[config.mk]
export PLATFORM = asap7
export DESIGN_NAME = serial_prog_loader
export DESIGN_NICKNAME = d
export VERILOG_FILES = /design/src/rtl/loader_pkg.sv /design/src/rtl/uart_rx_core.sv /design/src/rtl/serial_prog_loader.sv
export SDC_FILE = /design/constraint.sdc
export NUM_CORES = 1
export LEC_CHECK = 0
export ABC_AREA = 1
export ABC_CLOCK_PERIOD_IN_PS = 262
export BUFFER_PORTS_ARGS = -buffer_cell BUFx2_ASAP7_75t_R
export CORE_MARGIN = 1.5
export CORE_UTILIZATION = 35
export CORNER = BC
export CTS_CLUSTER_SIZE = 20
export DETAILED_ROUTE_END_ITERATION = 12
export REMOVE_ABC_BUFFERS = 1
export SYNTH_ARGS = -nofsm -noshare
export SYNTH_HDL_FRONTEND = slang
export SYNTH_HIERARCHICAL = 1
export SYNTH_MINIMUM_KEEP_SIZE = 0
export SYNTH_SLANG_ARGS = --single-unit
[constraint.sdc]
# times in ps, capacitances in fF
create_clock -name clk -period 262 [get_ports clk]
set_clock_uncertainty 10 [all_clocks]
set_input_delay 26.2 -clock clk [delete_from_list [all_inputs] [get_ports clk]]
set_output_delay 26.2 -clock clk [all_outputs]
set_load 5 [all_outputs]
[src/rtl/loader_pkg.sv]
// Shared definitions for the serial program loader.
//   SYNC_BYTE / CHK_SEED : packet framing constants
//   rx_state_t           : UART receiver states
//   pkt_state_t          : packet parser states
//   calc_chk()           : expected CHK byte for an ADDR/VALUE pair
package loader_pkg;

  localparam logic [7:0] SYNC_BYTE = 8'hA5;
  localparam logic [7:0] CHK_SEED  = 8'h5A;

  typedef enum logic [1:0] {R_IDLE, R_START, R_DATA, R_STOP} rx_state_t;
  typedef enum logic [1:0] {P_SYNC, P_ADDR, P_VAL, P_CHK}    pkt_state_t;

  function automatic logic [7:0] calc_chk(input logic [7:0] addr, input logic [7:0] val);
    return addr ^ val ^ CHK_SEED;
  endfunction

endpackage

[src/rtl/uart_rx_core.sv]
// 8N1 UART receiver: 2-FF synchroniser plus bit-timing FSM.
//   clk, rst_n : clock, async active-low reset
//   uart_rxd   : raw serial input (idle high)
//   rx_byte    : last received data byte (valid while byte_valid is high)
//   byte_valid : one-cycle pulse on the stop-bit sample when the stop bit is 1
//   frame_err  : one-cycle pulse on the stop-bit sample when the stop bit is 0
// byte_valid/frame_err are decoded from the state registers so that the
// consumer can register its reaction on the very same edge as the sample.
module uart_rx_core
  import loader_pkg::*;
#(
  parameter int BIT_CYC = 16
) (
  input  logic       clk,
  input  logic       rst_n,
  input  logic       uart_rxd,
  output logic [7:0] rx_byte,
  output logic       byte_valid,
  output logic       frame_err
);

  localparam int             CW        = $clog2(BIT_CYC);
  localparam logic [CW-1:0]  BIT_LAST  = CW'(BIT_CYC - 1);
  localparam logic [CW-1:0]  HALF_LAST = CW'(BIT_CYC / 2 - 1);

  logic            rxd_m, rxd_s, rxd_q;
  rx_state_t       state, state_n;
  logic [CW-1:0]   cnt, cnt_n;
  logic [2:0]      bit_idx, bit_n;
  logic [7:0]      shreg, sh_n;

  // Synchroniser and edge-detect history reset high so that a line held
  // idle through reset is not mistaken for a start bit.
  always_ff @(posedge clk or negedge rst_n) begin
    if (!rst_n) begin
      rxd_m   <= 1'b1;
      rxd_s   <= 1'b1;
      rxd_q   <= 1'b1;
      state   <= R_IDLE;
      cnt     <= '0;
      bit_idx <= '0;
      shreg   <= '0;
    end else begin
      rxd_m   <= uart_rxd;
      rxd_s   <= rxd_m;
      rxd_q   <= rxd_s;
      state   <= state_n;
      cnt     <= cnt_n;
      bit_idx <= bit_n;
      shreg   <= sh_n;
    end
  end

  always_comb begin
    state_n    = state;
    cnt_n      = cnt;
    bit_n      = bit_idx;
    sh_n       = shreg;
    byte_valid = 1'b0;
    frame_err  = 1'b0;
    case (state)
      R_IDLE: begin
        if (rxd_q && !rxd_s) begin
          state_n = R_START;
          cnt_n   = '0;
          bit_n   = '0;
        end
      end
      // Half a bit later we are mid start bit; a high line means it was a glitch.
      R_START: begin
        if (cnt == HALF_LAST) begin
          cnt_n   = '0;
          state_n = rxd_s ? R_IDLE : R_DATA;
        end else begin
          cnt_n = cnt + 1'b1;
        end
      end
      R_DATA: begin
        if (cnt == BIT_LAST) begin
          cnt_n = '0;
          sh_n  = {rxd_s, shreg[7:1]};
          if (bit_idx == 3'd7) state_n = R_STOP;
          else                 bit_n   = bit_idx + 1'b1;
        end else begin
          cnt_n = cnt + 1'b1;
        end
      end
      R_STOP: begin
        if (cnt == BIT_LAST) begin
          cnt_n   = '0;
          state_n = R_IDLE;
          if (rxd_s) byte_valid = 1'b1;
          else       frame_err  = 1'b1;
        end else begin
          cnt_n = cnt + 1'b1;
        end
      end
      default: state_n = R_IDLE;
    endcase
  end

  assign rx_byte = shreg;

endmodule

[src/rtl/serial_prog_loader.sv]
// Serial program loader: parses SYNC/ADDR/VALUE/CHK packets from a UART
// and drives the program memory's serial write port.
//   clk, rst_n     : clock, async active-low reset
//   uart_rxd       : serial input (idle high)
//   addr, value    : address/data of the last committed packet
//   serial_WE      : one-cycle write strobe, coincident with addr/value update
//   busy           : packet parser is inside a packet
//   frame_err      : pulse, stop bit sampled low
//   chk_err        : pulse, bad checksum or ADDR[7:4] != 0
//   timeout        : pulse, inter-byte gap inside a packet too long
//   last_addr_led  : mirror of addr for the status LEDs
module serial_prog_loader
  import loader_pkg::*;
#(
  parameter int CLK_HZ      = 50000000,
  parameter int BAUD        = 115200,
  parameter int TIMEOUT_CYC = 16 * (CLK_HZ / BAUD) * 10
) (
  input  logic       clk,
  input  logic       rst_n,
  input  logic       uart_rxd,
  output logic [3:0] addr,
  output logic [7:0] value,
  output logic       serial_WE,
  output logic       busy,
  output logic       frame_err,
  output logic       chk_err,
  output logic       timeout,
  output logic [3:0] last_addr_led
);

  localparam int            BIT_CYC = CLK_HZ / BAUD;
  localparam int            TW      = $clog2(TIMEOUT_CYC + 1);
  localparam logic [TW-1:0] TO_LAST = TW'(TIMEOUT_CYC - 1);

  if (BIT_CYC < 4) begin : g_bit_cyc_check
    $error("serial_prog_loader: CLK_HZ/BAUD must be at least 4");
  end

  logic [7:0]  rx_byte;
  logic        byte_valid, rx_frame_err;

  uart_rx_core #(.BIT_CYC(BIT_CYC)) u_rx (
    .clk        (clk),
    .rst_n      (rst_n),
    .uart_rxd   (uart_rxd),
    .rx_byte    (rx_byte),
    .byte_valid (byte_valid),
    .frame_err  (rx_frame_err)
  );

  pkt_state_t  state, state_n;
  logic [7:0]  sh_addr, sh_val;
  logic [TW-1:0] tcnt;
  logic        we_n, fe_n, ce_n, to_n;

  // Error sources are mutually exclusive by construction: the receiver never
  // flags a byte and a framing error together, a checksum verdict needs a
  // byte, and the timeout branch is only reached when neither happened.
  always_comb begin
    state_n = state;
    we_n    = 1'b0;
    fe_n    = 1'b0;
    ce_n    = 1'b0;
    to_n    = 1'b0;
    if (rx_frame_err) begin
      fe_n    = 1'b1;
      state_n = P_SYNC;
    end else if (byte_valid) begin
      case (state)
        P_SYNC: if (rx_byte == SYNC_BYTE) state_n = P_ADDR;
        P_ADDR: state_n = P_VAL;
        P_VAL:  state_n = P_CHK;
        P_CHK: begin
          state_n = P_SYNC;
          if (rx_byte == calc_chk(sh_addr, sh_val) && sh_addr[7:4] == 4'h0) we_n = 1'b1;
          else                                                              ce_n = 1'b1;
        end
        default: state_n = P_SYNC;
      endcase
    end else if (state != P_SYNC && tcnt == TO_LAST) begin
      to_n    = 1'b1;
      state_n = P_SYNC;
    end
  end

  always_ff @(posedge clk or negedge rst_n) begin
    if (!rst_n) begin
      state     <= P_SYNC;
      sh_addr   <= '0;
      sh_val    <= '0;
      tcnt      <= '0;
      addr      <= '0;
      value     <= '0;
      serial_WE <= 1'b0;
      frame_err <= 1'b0;
      chk_err   <= 1'b0;
      timeout   <= 1'b0;
    end else begin
      state     <= state_n;
      serial_WE <= we_n;
      frame_err <= fe_n;
      chk_err   <= ce_n;
      timeout   <= to_n;
      if (byte_valid && state == P_ADDR) sh_addr <= rx_byte;
      if (byte_valid && state == P_VAL)  sh_val  <= rx_byte;
      // Gap timer restarts on every byte and is held at zero outside a packet.
      if (byte_valid || state_n == P_SYNC) tcnt <= '0;
      else                                 tcnt <= tcnt + 1'b1;
      if (we_n) begin
        addr  <= sh_addr[3:0];
        value <= sh_val;
      end
    end
  end

  assign busy          = (state != P_SYNC);
  assign last_addr_led = addr;

endmodule

==> results of run 1 <==
-- Yosys cell counts (2+ instances only) --
library cell | instances | area share
AND2x2 | 6 | 0.0080
AND3x1 | 7 | 0.0093
AND4x1 | 2 | 0.0031
AO21x1 | 23 | 0.031
AOI21x1 | 11 | 0.020
BUFx12f | 2 | 0.0080
BUFx2 | 12 | 0.013
BUFx6f | 2 | 0.0044
DFFASRHQNx1 | 76 | 0.44
INVx1 | 60 | 0.040
INVx2 | 4 | 0.0036
NAND2x1 | 34 | 0.045
NAND2x2 | 9 | 0.020
NAND3x1 | 12 | 0.029
NAND3x2 | 2 | 0.0089
NOR2x1 | 52 | 0.069
NOR2x2 | 14 | 0.031
NOR3x1 | 4 | 0.0098
OA21x2 | 2 | 0.0031
OAI21x1 | 54 | 0.096
OR2x2 | 3 | 0.0040
OR3x1 | 2 | 0.0027
OR4x1 | 2 | 0.0031
TIEHIx1 | 2 | 0.0013
XNOR2x2 | 10 | 0.024
XOR2x2 | 22 | 0.054
-- state kept, by name, indices dropped and copies added, names as in the netlist --
name	count
u_rx/bit_idx	3
value	8
sh_addr	8
sh_val	8
frame_err	1
timeout	1
u_rx/rxd_s	1
serial_WE	1
u_rx/cnt	9
u_rx/rxd_q	1
u_rx/state	2
addr	4
u_rx/rx_byte	8
u_rx/rxd_m	1
state	2
chk_err	1
tcnt	17
-- final timing paths --
kind | from | to | cells past startpoint
setup / recovery | u_rx/cnt[4] | tcnt[9] | 14
hold / removal | rst_n | u_rx/state[0] | 4
setup reg to reg | u_rx/cnt[4] | tcnt[9] | 14
hold reg to reg | u_rx/rxd_m | u_rx/rxd_s | 1
max in group asynchronous | rst_n | tcnt[13] | 4
min in group clk | uart_rxd | u_rx/rxd_m | 5
-- cells by family after synthesis --
group | after synthesis
buffers and inverters | 84
other | 2
xor gates and xnor gates | 33
AOI/OAI and AO/OA | 91
DFF | 76
and+or+nand+nor | 153
-- routing by layer --
layer,vias up,part of all wire,routed length [um],track usage
M1,1543,-,-,-
M2,2223,0.43,447,0.111
M3,112,0.49,506,0.0922
M4,15,0.060,62,0.0163
M5,0,0.012,12,0.0101
M6,0,0,0,0
M7,-,0,0,0
-- repair_timing --
item | CTS | global route
hold buffers | 7 | 0
hold endpoints to repair | 22 | 0
resized for setup | 0 | 7
setup endpoints to repair | 0 | 22
setup buffers | 0 | 2
-- tightest hold or removal path, delay by kind of cell --
family,cells,cell delay [ps]
buffers and inverters,4,62
-- report_power, final --
| part | internal (mW) | leakage [nW] | switching, mW |
|---|---|---|---|
| Clock | 0.124 | 1.27 | 0.165 |
| Combinational | 0.135 | 29.4 | 0.163 |
| Sequential | 0.311 | 7.78 | 0.0331 |
-- layout make-up --
type | count | area (sq um)
inverters | 65 | 2.95
clock buffers | 11 | 1.22
multi-input cells | 277 | 31.9
clock inverters | 5 | 0.423
fillers | 925 | 108
flip-flops and latches | 76 | 28.8
repair buffers | 60 | 5.07
tie cells | 76 | 3.32
well taps | 100 | 2.92
==> impl_metrics.csv, run 1 <==
group,metric,value,unit
synth,synthSimpleGateAreaFrac,0.251,
grt,overflow,0,
pwr,finalPower,0.932,mW
pwr,power.density,12200,nW/um^2
place,dpl.hpwl,772,um
flow_run,cap_violations,0,
drt,firstDrtPassIters,2,
clock_tree,clockRootBuffer,"BUFx4",
floorplanning,die_y,16.7,um
timing,rsz0062_at_grt,"false",
critical_path,crit_type,"reg -> reg",
synth,yosys.area_share.adder,0,
synth,ys.flop_type,"DFFASRHQNx1",
synth,async_flop_share,1.00,
critical_path,start_kind,"flop",
drt,final_antenna_net_count,0,
timing,fin_crit_sh,0.966,
floorplanning,io_pins,24,
floorplanning,chipWidth,16.7,um
finish,diodes,0,
timing,hold_violations,0,
synth,synth.distinct_cells,36,
pwr,vdd_ir_drop_max,4.16,mV
critical_path,r2r_slack,9,ps
synth,synthCells,439,
synth,synth_compound_area_frac,0.153,
finish,final_cells,670,
timing,tightest_slew,89.4,ps
finish,final_cell_mix,"76 x DFFASRHQNx1, 76 x TIEHIx1, 60 x INVx1",
place,dp_cells,644,
timing,setup_ws,8.81,ps
finish,drive_above_1_share,0.270,
clock_tree,clk_latency,47,ps
synth,yosysWarningCount,33,
timing,finalSetupViolations,0,
synth,synth_area,65.7,sq um
timing,fin_crit,253,ps
clock_tree,cts_buffers,9,
synth,synthXorXnorAreaFrac,0.0808,
clock_tree,htreeDepth,3,
critical_path,slowest_stage,"DFFASRHQNx1",
synth,ys_seq_area_frac,0.439,
timing,finalMaxSlewViolations,0,
pwr,p_leak,38.4,nW
floorplanning,dieArea,279,sq um
drt,drt_iter0_drc,98,
timing,slew_headroom,0.721,
critical_path,worstPathArrival,287,ps
grt,grt_pass1_wl,1770,um
floorplanning,rows,50,
drt,avgViaCountPerCell,5.81,
finish,final_core_util,0.415,
drt,routedWlPerCell,1.54,um
finish,fin_area,76.6,sq um
critical_path,worstPathRequired,295,ps
timing,hold_ws,9.63,ps
floorplanning,core_area,184,sq um
clock_tree,cts_sinks,76,
critical_path,critPathCaptureType,"flop",
finish,syn_to_final_growth,16.7,%
place,placed_area,73.9,sq um
place,io_buffers,23,
status,status,"finished clean",
grt,grt_usage,0.0471,
critical_path,cp_max_fo,6,
clock_tree,clockBufferDepth,2,
timing,max_freq,3950,MHz
clock_tree,clk_pin_slew,18,ps
finish,nNetsFinal,568,
worst_hold_path,worst_hold_path_type,"in -> async",
drt,drc,0,
drt,vias,3893,
place,gp_congestion,0.527,
critical_path,max_stage_delay,50,ps
critical_path,path_cells,"NOR2x2, NAND2x2, NOR2x2, NAND2x2, INVx4, AND3x4, NAND2x2, BUFx3, NOR2x2, AOI21x1, AOI21x1, OAI21x1, BUFx6f, NOR2x1",
drt,routed_wl,1030,um
critical_path,cp_num_buf_inv,3,
grt,grt_max_degree,41,
timing,setup_tns,0,ps
clock_tree,cts_tree,"done",
place,post-place-ws,2.90,ps
synth,synth-seq-cells,76,
synth,avgSynthCellArea,0.150,sq um
critical_path,critPathTopFamily,"simple AND/OR/NAND/NOR gates",
grt,first_global_vias,3767,
synth,synth_comb_area_leader,"simple AND/OR/NAND/NOR gates",
floorplanning,start_util,0.356,
Note: power is estimated with default switching activity, not from simulation.
==> run 2: changes to the inputs <==
==> constraint.sdc (replaced) <==
# times in ps, capacitances in fF
create_clock -name clk -period 262 [get_ports clk]
set_clock_uncertainty 10 [all_clocks]
set_input_delay 78.6 -clock clk [delete_from_list [all_inputs] [get_ports clk]]
set_output_delay 78.6 -clock clk [all_outputs]
set_load 5 [all_outputs]
==> run 2 against run 1 <==
  * Via count grew 0.72%
  * Combinational power about the same
  * Final area shrank 0.30%
  * Sequential power about the same
  * Worst setup slack improved by 0.83 ps
  * Critical path depth fell by 1
  * Maximum frequency rose by 0.33%
  * Routed wire length is 0.78% higher
==> impl_metrics.csv, run 2 (same netlist as run 1, synthesis figures left out) <==
group,metric,value,unit
status,status,"finished clean",
timing,hold_violations,0,
timing,finalSetupViolations,0,
drt,m2Wirelength,454,um
pwr,p_leak,38.7,nW
critical_path,cp_num_buf_inv,3,
critical_path,critPathCaptureType,"flop",
grt,overflow,0,
finish,final_cell_mix,"76 x DFFASRHQNx1, 76 x TIEHIx1, 60 x INVx1",
place,dpl.hpwl,783,um
pwr,power.density,12000,nW/um^2
floorplanning,chipWidth,16.7,um
finish,largest_reg_flops,17,
grt,grt_usage,0.0466,
timing,fin_crit_sh,0.963,
grt,grt_max_degree,41,
critical_path,worstPathArrival,276,ps
clock_tree,cts_buffers,9,
drt,drt_iter0_drc,69,
place,io_buffers,23,
worst_hold_path,worst_hold_path_type,"in -> reg",
timing,tightest_slew,75.6,ps
timing,hold_ws,17.5,ps
critical_path,crit_type,"reg -> reg",
finish,nNetsFinal,565,
critical_path,start_kind,"flop",
drt,routedWlPerCell,1.55,um
finish,syn_to_final_growth,16.4,%
clock_tree,clockRootBuffer,"BUFx4",
clock_tree,clockBufferDepth,2,
critical_path,cp_max_fo,6,
floorplanning,start_util,0.356,
drt,firstDrtPassIters,3,
finish,fillers,892,
timing,finalMaxSlewViolations,0,
place,gp_congestion,0.527,
critical_path,critPathTopFamily,"simple AND/OR/NAND/NOR gates",
finish,final_core_util,0.414,
floorplanning,io_pins,24,
clock_tree,htreeDepth,3,
drt,final_antenna_net_count,0,
floorplanning,core_area,184,sq um
clock_tree,cts_tree,"done",
drt,route.m4.wl,54,um
timing,slew_headroom,0.764,
finish,diodes,0,
clock_tree,clk_pin_slew,19,ps
critical_path,max_stage_delay,51,ps
timing,setup_ws,9.64,ps
finish,top_regs,"tcnt: 17 flops, u_rx/cnt: 9 flops",
pwr,vdd_ir_drop_max,3.48,mV
drt,m3_length,510,um
drt,drc,0,
drt,vias,3921,
finish,regMostFlops,"tcnt",
place,post-place-ws,3.20,ps
grt,grt_pass1_wl,1740,um
timing,fin_crit,252,ps
flow_run,cap_violations,0,
floorplanning,die_y,16.7,um
finish,drive_above_1_share,0.266,
grt,first_global_vias,3676,
clock_tree,clk_latency,48,ps
floorplanning,rows,50,
critical_path,slowest_stage,"DFFASRHQNx1",
drt,avgViaCountPerCell,5.88,
drt,routed_wl,1040,um
timing,rsz0062_at_grt,"false",
critical_path,worstPathRequired,286,ps
floorplanning,dieArea,279,sq um
critical_path,path_cells,"NOR2x2, NAND2x2, NOR2x2, NAND2x2, INVx4, AND3x4, BUFx4f, AND2x2, OAI21x1, AOI21x1, OAI21x1, BUFx6f, NOR2x2",
critical_path,crit_top_cell,"NOR2x2",
timing,max_freq,3960,MHz
clock_tree,cts_sinks,76,
[run 2: cell type report]
type	instances	area [sq um]	area share
multi-input cells	277	31.9	0.418
tie cells	76	3.32	0.0435
inverters	65	2.95	0.0385
clock inverters	5	0.452	0.00592
repair buffers	57	4.97	0.0651
flip-flops and latches	76	28.8	0.377
clock buffers	11	1.06	0.0139
well taps	100	2.92	0.0382
[run 2: layer usage]
layer | track usage | share of wire
M7 | 0 | 0
M6 | 0 | 0
M5 | 0.0148 | 0.017
M4 | 0.0121 | 0.052
M3 | 0.0899 | 0.49
M2 | 0.111 | 0.44
[run 2: path summary, 6_finish.rpt]
| check | from | endpoint | slack, ps | cells past startpoint |
|---|---|---|---|---|
| setup / recovery | u_rx/cnt[8] | tcnt[4] | 10 | 13 |
| hold / removal | uart_rxd | u_rx/rxd_m | 17 | 1 |
| setup reg to reg | u_rx/cnt[8] | tcnt[4] | 10 | 13 |
| hold reg to reg | u_rx/rxd_m | u_rx/rxd_s | 21 | 1 |
| max in group asynchronous | rst_n | tcnt[16] | 148 | 2 |
| min in group asynchronous | rst_n | u_rx/cnt[2] | 31 | 1 |
[run 2: metrics by stage]
| step | power (mW) | setup TNS, ps | cells | cell area, sq um |
|---|---|---|---|---|
| 5_1_grt | 0.952 | 0 | 667 | 76.4 |
| 3_5_place_dp | 0.648 | 0 | 644 | 74.0 |
| 4_1_cts | 0.919 | 0 | 660 | 75.5 |
| 3_3_place_gp | 0.644 | 0 | 644 | 74.0 |
| 2_1_floorplan | 0.579 | -1819 | 494 | 66.9 |
| 6_report | 0.917 | 0 | 667 | 76.4 |
[run 2: what timing repair did]
| action | in CTS | in global routing |
|---|---|---|
| setup buffers | 0 | 6 |
| hold buffers | 0 | 0 |
| resized for setup | 0 | 8 |
| endpoints found under the setup margin | 0 | 29 |
[run 2: power breakdown]
group	internal, mW	switching (mW)	leakage (nW)
Clock	0.104	0.168	1.11
Sequential	0.311	0.0324	7.78
Combinational	0.136	0.165	29.8
Total	0.551	0.366	38.7
==> run 3: changes to the inputs <==
--- a/config.mk
+++ b/config.mk
@@ -8,6 +8,7 @@
 export ABC_AREA = 1
 export ABC_CLOCK_PERIOD_IN_PS = 262
 export BUFFER_PORTS_ARGS = -buffer_cell BUFx2_ASAP7_75t_R
+export CAP_MARGIN = 20
 export CORE_MARGIN = 1.5
 export CORE_UTILIZATION = 35
 export CORNER = BC
@@ -16,6 +17,4 @@
 export REMOVE_ABC_BUFFERS = 1
 export SYNTH_ARGS = -nofsm -noshare
 export SYNTH_HDL_FRONTEND = slang
-export SYNTH_HIERARCHICAL = 1
-export SYNTH_MINIMUM_KEEP_SIZE = 0
 export SYNTH_SLANG_ARGS = --single-unit
==> run 3 against run 2 <==
  * Synthesized cell count down 2.7%
  * Maximum frequency up 1.5%
  * Die area down 4.8%
  * Final area down 6.0%
  * Register-to-register slack better by 4 ps
  * Worst hold slack worse by 1.3 ps
==> impl_metrics.csv, run 3 <==
group,metric,value,unit
place,placed_area,70.2,sq um
clock_tree,cts_resized,0,
drt,vias,3617,
synth,yosysWarningCount,1,
timing,hold_violations,0,
finish,final_cells,643,
grt,grt_usage,0.0480,
drt,drc,0,
synth,synth-seq-cells,76,
finish,largest_reg_flops,17,
pwr,p_leak,34.4,nW
place,dp_cells,627,
critical_path,worstPathRequired,295,ps
timing,slew_headroom,0.689,
drt,final_antenna_net_count,0,
worst_hold_path,whs_endpoint,"u_rx.rxd_m",
clock_tree,clk_latency,48,ps
drt,routedWlPerCell,1.51,um
clock_tree,cts_buffers,9,
timing,finalMaxSlewViolations,0,
synth,avgSynthCellArea,0.145,sq um
synth,synth.distinct_cells,28,
timing,fin_crit_sh,0.949,
pwr,intPower,0.498,mW
pwr,vdd_ir_drop_max,3.49,mV
drt,avgViaCountPerCell,5.63,
pwr,pwr-share-clk,0.335,
drt,drt_iter0_drc,61,
floorplanning,io_pins,24,
finish,regMostFlops,"tcnt",
finish,nNetsFinal,545,
clock_tree,clockBufferDepth,2,
drt,firstDrtPassIters,3,
grt,grt_pass1_wl,1640,um
synth,synthXorXnorAreaFrac,0.0701,
finish,top_regs,"tcnt: 17 flops, u_rx.cnt: 9 flops",
flow_run,cap_violations,0,
finish,fin_area,71.8,sq um
pwr,p_switching,0.342,mW
timing,fin_crit,249,ps
synth,synth_comb_area_leader,"simple AND/OR/NAND/NOR gates",
pwr,seq_power_share,0.378,
synth,synth_area_leaders,"DFFASRHQNx1 47%, NOR2x1 7.4%, NAND2x1 7.1%",
status,status,"finished clean",
synth,synth_area,61.8,sq um
clock_tree,clk_pin_slew,19,ps
critical_path,crit-reg2reg-launch,"u_rx.cnt[4]",
synth,synthSimpleGateAreaFrac,0.270,
clock_tree,cts_setup_buffers,0,
timing,hold_ws,16.2,ps
floorplanning,rows,48,
floorplanning,dieArea,265,sq um
synth,synthCells,427,
synth,yosysMostFrequentCell,"DFFASRHQNx1",
critical_path,r2r_slack,13,ps
synth,synth_top_area_cell,"DFFASRHQNx1",
critical_path,crit_type,"reg -> reg",
clock_tree,cts_tree,"done",
place,io_buffers,23,
synth,yosysTopAreaCellShare,0.466,
floorplanning,chipWidth,16.3,um
drt,routed_wl,974,um
grt,first_global_vias,3504,
critical_path,worstPathArrival,282,ps
synth,async_flop_share,1.00,
grt,overflow,0,
pwr,finalPower,0.840,mW
critical_path,worstReg2RegEnd,"value[5]",
finish,drive_above_1_share,0.241,
critical_path,start_kind,"flop",
worst_hold_path,hold_depth,1,
floorplanning,die_y,16.3,um
clock_tree,cts_sinks,76,
pwr,pwr-share-comb,0.287,
synth,synth_compound_area_frac,0.113,
critical_path,critPathCaptureType,"flop",
critical_path,cp_max_fo,11,
clock_tree,htreeDepth,3,
timing,tightest_slew,99.6,ps
finish,final_cell_mix,"76 x DFFASRHQNx1, 76 x TIEHIx1, 65 x INVx1",
finish,diodes,0,
place,gp_congestion,0.523,
pwr,swShare,0.407,
place,dpl.hpwl,744,um
synth,yosys.area_share.adder,0,
clock_tree,clockRootBuffer,"BUFx4",
floorplanning,start_util,0.360,
timing,finalSetupViolations,0,
synth,synth_common_cells,"76 x DFFASRHQNx1, 65 x INVx1, 52 x NOR2x1",
pwr,power.density,11700,nW/um^2
timing,max_freq,4020,MHz
finish,syn_to_final_growth,16.2,%
floorplanning,core_area,171,sq um
worst_hold_path,worst_hold_path_type,"in -> reg",
clock_tree,postCtsHoldBufs,0,
synth,ys_seq_area_frac,0.466,
synth,ys.flop_type,"DFFASRHQNx1",
grt,grt_max_degree,24,
timing,rsz0062_at_grt,"false",
worst_hold_path,min_from,"uart_rxd",
critical_path,reg2reg_depth,10,
## run 3: stage by stage
step	TNS [ps]	worst slack (ps)	utilization
finish	0	13.4	0.419
global route	0	3.11	0.419
CTS	0	15.6	0.419
detailed placement	0	19.2	0.410
global placement	0	23.9	0.410
floorplan	-570	-55.5	-
## run 3: worst max-delay path, cell delays in order, from the launching register on
cell and delay (ps):
DFFASRHQNx1 52, INVx1 17, NAND2x2 15, NOR3x2 14, NAND3x2 18, NOR2x2 25, NAND2x2 16, NOR2x2 24
BUFx6f 26, NAND2x1 12, OAI21x1 9
## run 3: power by group through the flow
stage / Combinational (mW) / Clock [mW] / Sequential [mW]
final: 0.241 / 0.281 / 0.317
after global routing: 0.255 / 0.299 / 0.319
after CTS: 0.242 / 0.287 / 0.318
after detailed placement: 0.241 / 0 / 0.326
after global placement: 0.240 / 0 / 0.325
after floorplan: 0.188 / 0 / 0.330
## run 3: cell families after synthesis
kind of cell,Yosys count
AND/OR/NAND/NOR,163
buffers and inverters,94
flip-flops,76
AO/OA/AOI/OAI,66
XOR/XNOR,27
other,1
## run 3: how the worst max path moves through the flow
stage | start | end | slack, ps | cells after the start
after floorplan | u_rx.cnt[1] | tcnt[16] | -56 | 7
after global placement | u_rx.cnt[4] | value[5] | 24 | 10
after detailed placement | u_rx.cnt[4] | value[2] | 19 | 10
after CTS | u_rx.cnt[4] | value[5] | 16 | 10
after global routing | u_rx.cnt[4] | value[5] | 3 | 10
final | u_rx.cnt[4] | value[5] | 13 | 10
## run 3: area by class of cell
cell class	instances	area, sq um
clock inverters	5	0.423
inverters	79	3.66
multi-input cells	256	28.0
tie cells	76	3.32
clock buffers	11	1.17
repair buffers	44	3.63
flip-flops and latches	76	28.8
fillers	913	99.7
well taps	96	2.80
## run 3: routing by layer
layer	up-vias	track usage	wire, um
M1	1451	-	-
M6	0	0	0
M2	2037	0.103	391
M4	19	0.0187	63
M3	110	0.0987	501
M7	-	0	0
M5	0	0.0129	17
